<file path="src/rtl/sram_data_responder_pkg.sv">
// Shared types and defaults for the SRAM data responder: state encoding,
// SRAM geometry and word width (taken from REGISTER_LEN when the core defines it).
`ifndef REGISTER_LEN
`define REGISTER_LEN 32
`endif

package sram_data_responder_pkg;

  localparam int WORD_W          = `REGISTER_LEN;
  localparam int SRAM_DATA_W     = 16;
  localparam int SRAM_ADDR_W_DEF = 18;
  localparam int WAIT_CYCLES_DEF = 2;
  localparam logic [WORD_W-1:0] ADDR_BASE_DEF = WORD_W'(1024);

  typedef enum logic [2:0] {
    ST_IDLE  = 3'd0,
    ST_RD_LO = 3'd1,
    ST_RD_HI = 3'd2,
    ST_WR_LO = 3'd3,
    ST_WR_HI = 3'd4,
    ST_DONE  = 3'd5
  } state_t;

  function automatic logic is_write_phase(state_t s);
    return (s == ST_WR_LO) || (s == ST_WR_HI);
  endfunction

  function automatic logic is_read_phase(state_t s);
    return (s == ST_RD_LO) || (s == ST_RD_HI);
  endfunction

endpackage

</file>
<file path="src/rtl/sram_data_responder_if.sv">
// Data-memory request interface between the MEM stage (master) and the
// SRAM data responder (slave).
interface sram_data_responder_if;
  import sram_data_responder_pkg::*;

  // Handshake: the master raises mem_read_in or mem_write_in and holds it,
  // together with addr_in/write_data_in, stable until it samples ready_out=1
  // on a rising clock edge; that edge completes the transfer. ready_out=1 with
  // no request pending means idle, and no transfer happens.
  logic              mem_read_in;
  logic              mem_write_in;
  logic [WORD_W-1:0] addr_in;
  logic [WORD_W-1:0] write_data_in;
  logic [WORD_W-1:0] read_data_out;
  logic              ready_out;

  modport master (
    output mem_read_in,
    output mem_write_in,
    output addr_in,
    output write_data_in,
    input  read_data_out,
    input  ready_out
  );

  modport slave (
    input  mem_read_in,
    input  mem_write_in,
    input  addr_in,
    input  write_data_in,
    output read_data_out,
    output ready_out
  );

endinterface

</file>
<file path="src/rtl/sram_phase_timer.sv">
// Per-phase wait counter: load clears it, en counts it up, and tc flags the
// last cycle of a phase (count == WAIT_CYCLES-1).
module sram_phase_timer #(
  parameter int WAIT_CYCLES = 2
) (
  input  logic clk,
  input  logic rst,
  input  logic load,
  input  logic en,
  output logic tc
);

  localparam int CNT_W = (WAIT_CYCLES > 1) ? $clog2(WAIT_CYCLES) : 1;
  localparam logic [CNT_W-1:0] LAST = CNT_W'(WAIT_CYCLES - 1);

  logic [CNT_W-1:0] count;

  always_ff @(posedge clk or negedge rst) begin
    if (!rst) begin
      count <= '0;
    end else if (load) begin
      count <= '0;
    end else if (en) begin
      count <= count + CNT_W'(1);
    end
  end

  assign tc = (count == LAST);

endmodule

</file>
<file path="src/rtl/sram_data_responder.sv">
// Serves 32-bit MEM-stage loads/stores from a 16-bit asynchronous SRAM in two
// half-word phases. Optional last-read buffer: define SRAM_LAST_READ_BUF_EN.
module sram_data_responder
  import sram_data_responder_pkg::*;
#(
  parameter logic [WORD_W-1:0] ADDR_BASE   = ADDR_BASE_DEF,
  parameter int                WAIT_CYCLES = WAIT_CYCLES_DEF,
  parameter int                SRAM_ADDR_W = SRAM_ADDR_W_DEF
) (
  input  logic                   clk,
  input  logic                   rst,
  sram_data_responder_if.slave   mem,
  output logic [SRAM_ADDR_W-1:0] sram_addr,
  output logic [SRAM_DATA_W-1:0] sram_dq_out,
  output logic                   sram_dq_oe,
  input  logic [SRAM_DATA_W-1:0] sram_dq_in,
  output logic                   sram_we_n,
  output state_t                 dbg_state
);

  state_t state, state_nxt;

  logic                   phase_last;
  logic                   timer_load;
  logic                   timer_en;
  logic                   cap_lo;
  logic                   cap_hi;
  logic                   wr_done;
  logic                   buf_take;
  logic                   buf_hit;
  logic [WORD_W-1:0]      rdata;
  logic [WORD_W-1:0]      addr_off;
  logic [SRAM_ADDR_W-2:0] word_idx;
  logic [SRAM_ADDR_W-1:0] lo_addr;
  logic [SRAM_ADDR_W-1:0] hi_addr;
  logic                   unused_addr_bits;

  // Byte offset to half-word pair; out-of-range upper bits simply wrap.
  assign addr_off = mem.addr_in - ADDR_BASE;
  assign word_idx = addr_off[SRAM_ADDR_W:2];
  assign lo_addr  = {word_idx, 1'b0};
  assign hi_addr  = {word_idx, 1'b1};
  assign unused_addr_bits = ^{addr_off[WORD_W-1:SRAM_ADDR_W+1], addr_off[1:0]};

  sram_phase_timer #(
    .WAIT_CYCLES (WAIT_CYCLES)
  ) u_phase_timer (
    .clk  (clk),
    .rst  (rst),
    .load (timer_load),
    .en   (timer_en),
    .tc   (phase_last)
  );

  always_ff @(posedge clk or negedge rst) begin
    if (!rst) begin
      state <= ST_IDLE;
    end else begin
      state <= state_nxt;
    end
  end

  always_comb begin
    state_nxt   = state;
    timer_load  = 1'b0;
    timer_en    = 1'b0;
    cap_lo      = 1'b0;
    cap_hi      = 1'b0;
    wr_done     = 1'b0;
    buf_take    = 1'b0;
    sram_addr   = '0;
    sram_dq_out = '0;
    sram_dq_oe  = 1'b0;
    sram_we_n   = 1'b1;
    case (state)
      ST_IDLE: begin
        timer_load = 1'b1;
        if (mem.mem_write_in) begin
          state_nxt = ST_WR_LO;
        end else if (mem.mem_read_in) begin
          buf_take  = buf_hit;
          state_nxt = buf_hit ? ST_DONE : ST_RD_LO;
        end
      end
      ST_RD_LO, ST_RD_HI: begin
        sram_addr = (state == ST_RD_LO) ? lo_addr : hi_addr;
        timer_en  = 1'b1;
        if (phase_last) begin
          timer_load = 1'b1;
          cap_lo     = (state == ST_RD_LO);
          cap_hi     = (state == ST_RD_HI);
          state_nxt  = (state == ST_RD_LO) ? ST_RD_HI : ST_DONE;
        end
      end
      ST_WR_LO, ST_WR_HI: begin
        sram_addr   = (state == ST_WR_LO) ? lo_addr : hi_addr;
        sram_dq_out = (state == ST_WR_LO) ? mem.write_data_in[15:0]
                                          : mem.write_data_in[31:16];
        sram_dq_oe  = 1'b1;
        // WE rises on the last phase cycle so address and data outlive it.
        sram_we_n   = phase_last;
        timer_en    = 1'b1;
        if (phase_last) begin
          timer_load = 1'b1;
          wr_done    = (state == ST_WR_HI);
          state_nxt  = (state == ST_WR_LO) ? ST_WR_HI : ST_DONE;
        end
      end
      ST_DONE: begin
        state_nxt = ST_IDLE;
      end
      default: begin
        state_nxt = ST_IDLE;
      end
    endcase
  end

`ifdef SRAM_LAST_READ_BUF_EN
  logic                   buf_valid;
  logic [SRAM_ADDR_W-2:0] buf_word;
  logic [WORD_W-1:0]      buf_data;

  assign buf_hit = buf_valid && (buf_word == word_idx);

  always_ff @(posedge clk or negedge rst) begin
    if (!rst) begin
      buf_valid <= 1'b0;
      buf_word  <= '0;
      buf_data  <= '0;
    end else if (cap_hi) begin
      buf_valid <= 1'b1;
      buf_word  <= word_idx;
      buf_data  <= {sram_dq_in, rdata[15:0]};
    end else if (wr_done && buf_hit) begin
      buf_data  <= mem.write_data_in;
    end
  end

  always_ff @(posedge clk or negedge rst) begin
    if (!rst) begin
      rdata <= '0;
    end else if (cap_lo) begin
      rdata[15:0] <= sram_dq_in;
    end else if (cap_hi) begin
      rdata[31:16] <= sram_dq_in;
    end else if (buf_take) begin
      rdata <= buf_data;
    end
  end
`else
  logic unused_buf_sigs;

  assign buf_hit         = 1'b0;
  assign unused_buf_sigs = wr_done ^ buf_take;

  always_ff @(posedge clk or negedge rst) begin
    if (!rst) begin
      rdata <= '0;
    end else if (cap_lo) begin
      rdata[15:0] <= sram_dq_in;
    end else if (cap_hi) begin
      rdata[31:16] <= sram_dq_in;
    end
  end
`endif

  assign mem.read_data_out = rdata;
  assign mem.ready_out     = ~(mem.mem_read_in | mem.mem_write_in) | (state == ST_DONE);
  assign dbg_state         = state;

endmodule

</file>
<file path="src/flat_wrapper.sv">
// flat-port wrapper written by rule: the top's interface ports become plain ports
module sram_data_responder_flat import sram_data_responder_pkg::*;
#(
  parameter logic [WORD_W-1:0] ADDR_BASE   = ADDR_BASE_DEF,
  parameter int                WAIT_CYCLES = WAIT_CYCLES_DEF,
  parameter int                SRAM_ADDR_W = SRAM_ADDR_W_DEF
)
  (clk, rst, sram_addr, sram_dq_out, sram_dq_oe, sram_dq_in, sram_we_n, dbg_state, mem_mem_read_in, mem_mem_write_in, mem_addr_in, mem_write_data_in, mem_read_data_out, mem_ready_out);
  sram_data_responder_if mem_i ();
  input  logic clk;
  input  logic rst;
  output logic [SRAM_ADDR_W-1:0] sram_addr;
  output logic [SRAM_DATA_W-1:0] sram_dq_out;
  output logic sram_dq_oe;
  input  logic [SRAM_DATA_W-1:0] sram_dq_in;
  output logic sram_we_n;
  output state_t dbg_state;
  input wire logic [$bits(mem_i.mem_read_in)-1:0] mem_mem_read_in;
  input wire logic [$bits(mem_i.mem_write_in)-1:0] mem_mem_write_in;
  input wire logic [$bits(mem_i.addr_in)-1:0] mem_addr_in;
  input wire logic [$bits(mem_i.write_data_in)-1:0] mem_write_data_in;
  output wire logic [$bits(mem_i.read_data_out)-1:0] mem_read_data_out;
  output wire logic [$bits(mem_i.ready_out)-1:0] mem_ready_out;
  assign mem_i.mem_read_in = mem_mem_read_in;
  assign mem_i.mem_write_in = mem_mem_write_in;
  assign mem_i.addr_in = mem_addr_in;
  assign mem_i.write_data_in = mem_write_data_in;
  assign mem_read_data_out = mem_i.read_data_out;
  assign mem_ready_out = mem_i.ready_out;
  sram_data_responder #(.ADDR_BASE(ADDR_BASE), .WAIT_CYCLES(WAIT_CYCLES), .SRAM_ADDR_W(SRAM_ADDR_W)) u_core (.clk(clk), .rst(rst), .mem(mem_i), .sram_addr(sram_addr), .sram_dq_out(sram_dq_out), .sram_dq_oe(sram_dq_oe), .sram_dq_in(sram_dq_in), .sram_we_n(sram_we_n), .dbg_state(dbg_state));
endmodule
</file>
<file path="config.mk">
export PLATFORM = ihp-sg13g2
export DESIGN_NAME = sram_data_responder_flat
export DESIGN_NICKNAME = d
export VERILOG_FILES = /design/src/rtl/sram_data_responder_pkg.sv /design/src/rtl/sram_data_responder_if.sv /design/src/rtl/sram_phase_timer.sv /design/src/rtl/sram_data_responder.sv /design/src/flat_wrapper.sv
export SDC_FILE = /design/constraint.sdc
export NUM_CORES = 1
export LEC_CHECK = 0
export ABC_AREA = 1
export BUFFER_PORTS_ARGS = -buffer_cell sg13g2_buf_2
export CORE_MARGIN = 20
export CORE_UTILIZATION = 30
export DETAILED_ROUTE_END_ITERATION = 12
export SETUP_SLACK_MARGIN = 0.5
export SLEW_MARGIN = 5
export SYNTH_ARGS = -nofsm -noshare
export SYNTH_HDL_FRONTEND = slang
export SYNTH_SLANG_ARGS = --single-unit
</file>
<file path="constraint.sdc">
create_clock -name clk -period 1.25 [get_ports clk]
set_input_delay 0.1875 -clock clk [delete_from_list [all_inputs] [get_ports clk]]
set_output_delay 0.1875 -clock clk [all_outputs]
set_load 0.01 [all_outputs]
</file>
==> impl_summary.md <==
Outcome
The run finished with clean final reports.

GRT
The pin count of the biggest net entering global routing is 9. In this run the most used layer during global routing was Metal2. The number of global-route vias before repair came to 2316. The total routing usage reported by global routing is 6.86%.

The initial antenna violation count is 0. The global-route wire length before repair is 16300 um. The sum of overflow across all layers after global routing is 0. In the global route stage, Metal4 resource usage came out at 0%.

The Metal3 usage in global routing is 8.43%. The Metal2 capacity usage during global routing is 20.6%.

Worst setup path
In this run the worst path has a maximum fanout of 7. The worst reg-to-reg path cell count is 10. The reg-to-reg endpoint is u_core.u_phase_timer.tc. For flop-to-flop paths, the worst setup slack is 0.13 ns.

The type of the worst setup path is register to output pin. The worst register-to-register path begins at u_core.dbg_state[2]. The endpoint required time on the critical path is 1.06 ns.

STA classifies the critical path endpoint as an output pin. The critical path capture point is sram_dq_out[13]. Data on the critical path arrives at its endpoint at 1.05 ns. The most critical setup path has its startpoint at u_core.dbg_state[1]. STA classifies the critical path startpoint as a register.

Synthesis
The most used flip-flop cell after synthesis is sg13g2_dfrbpq_1. Summed over its instances, the top area cell type makes up 50.4% of the synthesized netlist area. The post-synthesis mux area share is 0%.

The area share of and/or/nand/nor cells after synthesis is 17.8%. The number of nets handed over by synthesis was 335. Summing the sequential cell areas from Yosys gives 50.4% of the chip area. A synthesized cell averages 14.0 sq um.

Summing the areas of all compound-gate instances in the mapped netlist gives 20.7% of the synthesized area. The cell area that synthesis handed to floorplanning was 0.00350 sq mm. The synthesized netlist devotes 0.415% of its cell area to XOR and XNOR gates. In the post-synthesis netlist, the cell with the most instances is sg13g2_nand2_1. The combinational family with the most area after synthesis is compound AO/OA/AOI/OAI gates. The flip-flop and latch count after synthesis is 36. The count of different cell masters after synthesis is 21. By area the synthesized netlist is led by sg13g2_dfrbpq_1 50%, sg13g2_a21oi_1 11%, sg13g2_o21ai_1 10%.

The cell count after synthesis is 251. The number of warnings reported in the yosys synthesis log is 1. The cell taking the most area after synthesis is sg13g2_dfrbpq_1. Ranked by instance count, the synthesized netlist is headed by 48 x sg13g2_nand2_1, 45 x sg13g2_inv_1, 41 x sg13g2_a21oi_1.

STA
The final hold violation count is 0. The actual slew at the worst max-slew pin is 0.227 ns. For the final database, setup skew stands at 0.00588 ns. After layout, the worst path uses 99.1% of the clock period. The final period demand of the worst path is 1.24 ns. The number of pins with negative max-slew slack in the final report is 0. After layout, the worst setup slack is 0.0110 ns. The tightest slew margin relative to the limit is 90.9%. The maximum operating frequency is 0.807 GHz. Setup violations remaining at the end of the flow were counted as 0.

Setup repair after global routing could not meet its margin everywhere. The max-fanout violation count came to 0.

Routing
The number of violations reported at the end of detailed-routing iteration 0 is 71. The routed wire length is 11500 um. The routed via count is 2342. The number of detailed-routing iterations run before antenna repair is 4.

After detailed routing, the number of vias per cell comes to 5.00. The number of nets still failing antenna checks after routing is 0. For this run, design rule violations remaining after detail routing come to 0.

After detailed routing, the average wire length per cell comes to 24.5 um.

Pwr
The combinational share of power is 51.9%. Per report_power, the sequential group accounts for 39.3% of the total. Net switching is 32.3% of the power. The internal power is 4.43 mW. In this run the power spent charging and discharging nets is 2.11 mW. The final total power is 6.54 mW.

For this design the ratio of total power to cell area is 1050 mW/mm^2. The maximum vdd ir drop is 12800 uV. The total leakage power is 348 nW.

Of the total power, the clock network draws 8.8%.

Placement
During placement, the flow inserted port buffers numbering 140. The post-place setup slack is 0.0665 ns. After legalization and detailed placement, the total HPWL measured 8770 um.

The final estimated routing congestion in global placement is 0.530.

Clocking
The number of levels the H-tree was split into is 3. TritonCTS built the clock tree. The clock latency reported for the late side of the worst-skew pair is 0.22 ns. CTS saw 36 sinks. The clock transition time at the flip-flop clock pins of the worst setup and hold paths is 0.04 ns.

The clock tree root buffer cell is sg13g2_buf_4. The maximum number of buffers from clock root to sink is 2. The clock buffer count from CTS is 9.

Floorplan
Once the floorplan was initialized, standard cells occupied 31.9% of the core. The tapcell count is 0. The die boundary height is 148 um. The cell row count is 27. The full die area is 0.0219 sq mm. In this run the horizontal extent of the chip is 148 um.

The core outline area is 0.0110 sq mm. The number of I/O pins is 156.

Final layout
The antenna diode instance count is 0. The total area of sequential cells is 0.00177 sq mm. The fill cell total of the finished layout is 629. After the last flow step, the layout net total stands at 547. The fraction of layout cells with a size suffix above 1 is 56.0%. The area added between synthesis and finish is 77.6%. Summing all multi-input logic gate instances after layout gives 0.00162 sq mm.

Job
The number of max-cap violations is 0.

Min path
The type of the worst min-delay path is primary input to register.
==> per-layer routing <==
layer | wire [um] | part of all wire [%]
Metal5 | 0 | 0
Metal4 | 262 | 2.3
Metal3 | 3690 | 32
Metal2 | 7500 | 65
==> final cells by class <==
| class | instances | area share, % |
|---|---|---|
| clock buffers | 12 | 2.45 |
| flip-flops and latches | 36 | 28.5 |
| clock inverters | 4 | 0.350 |
| inverters | 47 | 4.52 |
| multi-input cells | 157 | 26.0 |
| repair buffers | 212 | 38.1 |
==> power by group through the flow <==
stage / Clock (mW) / Combinational, mW / Sequential [mW]
6_report: 0.575 / 3.40 / 2.57
5_1_grt: 0.632 / 3.69 / 2.60
4_1_cts: 0.588 / 2.97 / 2.56
3_5_place_dp: 0 / 2.49 / 2.59
3_3_place_gp: 0 / 2.44 / 2.59
2_1_floorplan: 0 / 1.27 / 2.67
==> worst min path at each step <==
stage,startpoint,to,slack (ns),cells after the start
after global routing,sram_dq_in[11],u_core.mem.read_data_out[11],0.14,3
after CTS,sram_dq_in[2],u_core.mem.read_data_out[2],0.15,3
after global placement,u_core.mem.read_data_out[10],u_core.mem.read_data_out[10],0.28,2
after detailed placement,u_core.mem.read_data_out[25],u_core.mem.read_data_out[25],0.28,2
after floorplan,rst,u_core.mem.read_data_out[0],0.28,0
final,sram_dq_in[14],u_core.mem.read_data_out[14],0.15,3
==> cells in the final DEF, fill, tap and decap left out <==
master | synthesis | layout
sg13g2_nand4_1 | 1 | 1
sg13g2_nand3_1 | 2 | 2
sg13g2_buf_16 | 0 | 4
sg13g2_inv_1 | 45 | 45
sg13g2_nor3_2 | 2 | 3
sg13g2_or2_1 | 1 | 1
sg13g2_dfrbpq_1 | 36 | 30
sg13g2_nor2_1 | 6 | 2
sg13g2_buf_2 | 10 | 150
sg13g2_o21ai_1 | 39 | 39
sg13g2_inv_4 | 0 | 4
sg13g2_buf_1 | 0 | 35
sg13g2_a21oi_1 | 41 | 9
sg13g2_nand2b_1 | 1 | 1
sg13g2_nor2_2 | 2 | 6
sg13g2_nor2b_2 | 1 | 9
sg13g2_buf_8 | 1 | 24
sg13g2_xnor2_1 | 1 | 1
sg13g2_nand2b_2 | 1 | 1
sg13g2_nand2_1 | 48 | 40
sg13g2_a21oi_2 | 0 | 32
sg13g2_inv_2 | 2 | 2
sg13g2_dfrbpq_2 | 0 | 6
sg13g2_nand2_2 | 2 | 10
sg13g2_buf_4 | 0 | 11
==> timing repair <==
action	in CTS	in global routing
pin swaps	11	13
gates resized for setup	40	53
hold buffers	0	0
endpoints found under the setup margin	74	79
setup buffers	38	6
==> stage by stage <==
step           instance area, sq um  instances  hold WS, ns  TNS [ns]  util, %
2_1_floorplan                  3820        251        0.285         0        -
3_3_place_gp                   5100        408        0.276         0     46.5
3_5_place_dp                   5100        408        0.281         0     46.5
4_1_cts                        5750        462        0.147         0     52.4
5_1_grt                        6220        468        0.141     -1.10     56.7
6_report                       6220        468        0.154         0     56.7
==> sequential cells by signal, indices dropped and copies added (netlist names) <==
signal	count
u_core.u_phase_timer.tc	1
u_core.dbg_state	3
u_core.mem.read_data_out	32
==> worst max-delay path, stage by stage (launching register included) <==
cell             delay (ns)
sg13g2_dfrbpq_2        0.22
sg13g2_inv_4           0.04
sg13g2_nor2_2          0.10
sg13g2_nand2_2         0.09
sg13g2_inv_4           0.07
sg13g2_buf_2           0.10
sg13g2_a21oi_1         0.05
sg13g2_a21oi_2         0.06
sg13g2_buf_2           0.10
==> cell families (layout without fill, tap and decap cells) <==
logic type	Yosys count	count (layout)
AO/OA/AOI/OAI	80	80
XOR/XNOR	1	1
buffers and inverters	58	275
flip-flops	36	36
AND/OR/NAND/NOR	76	76
(Power assumes the default switching activity.)
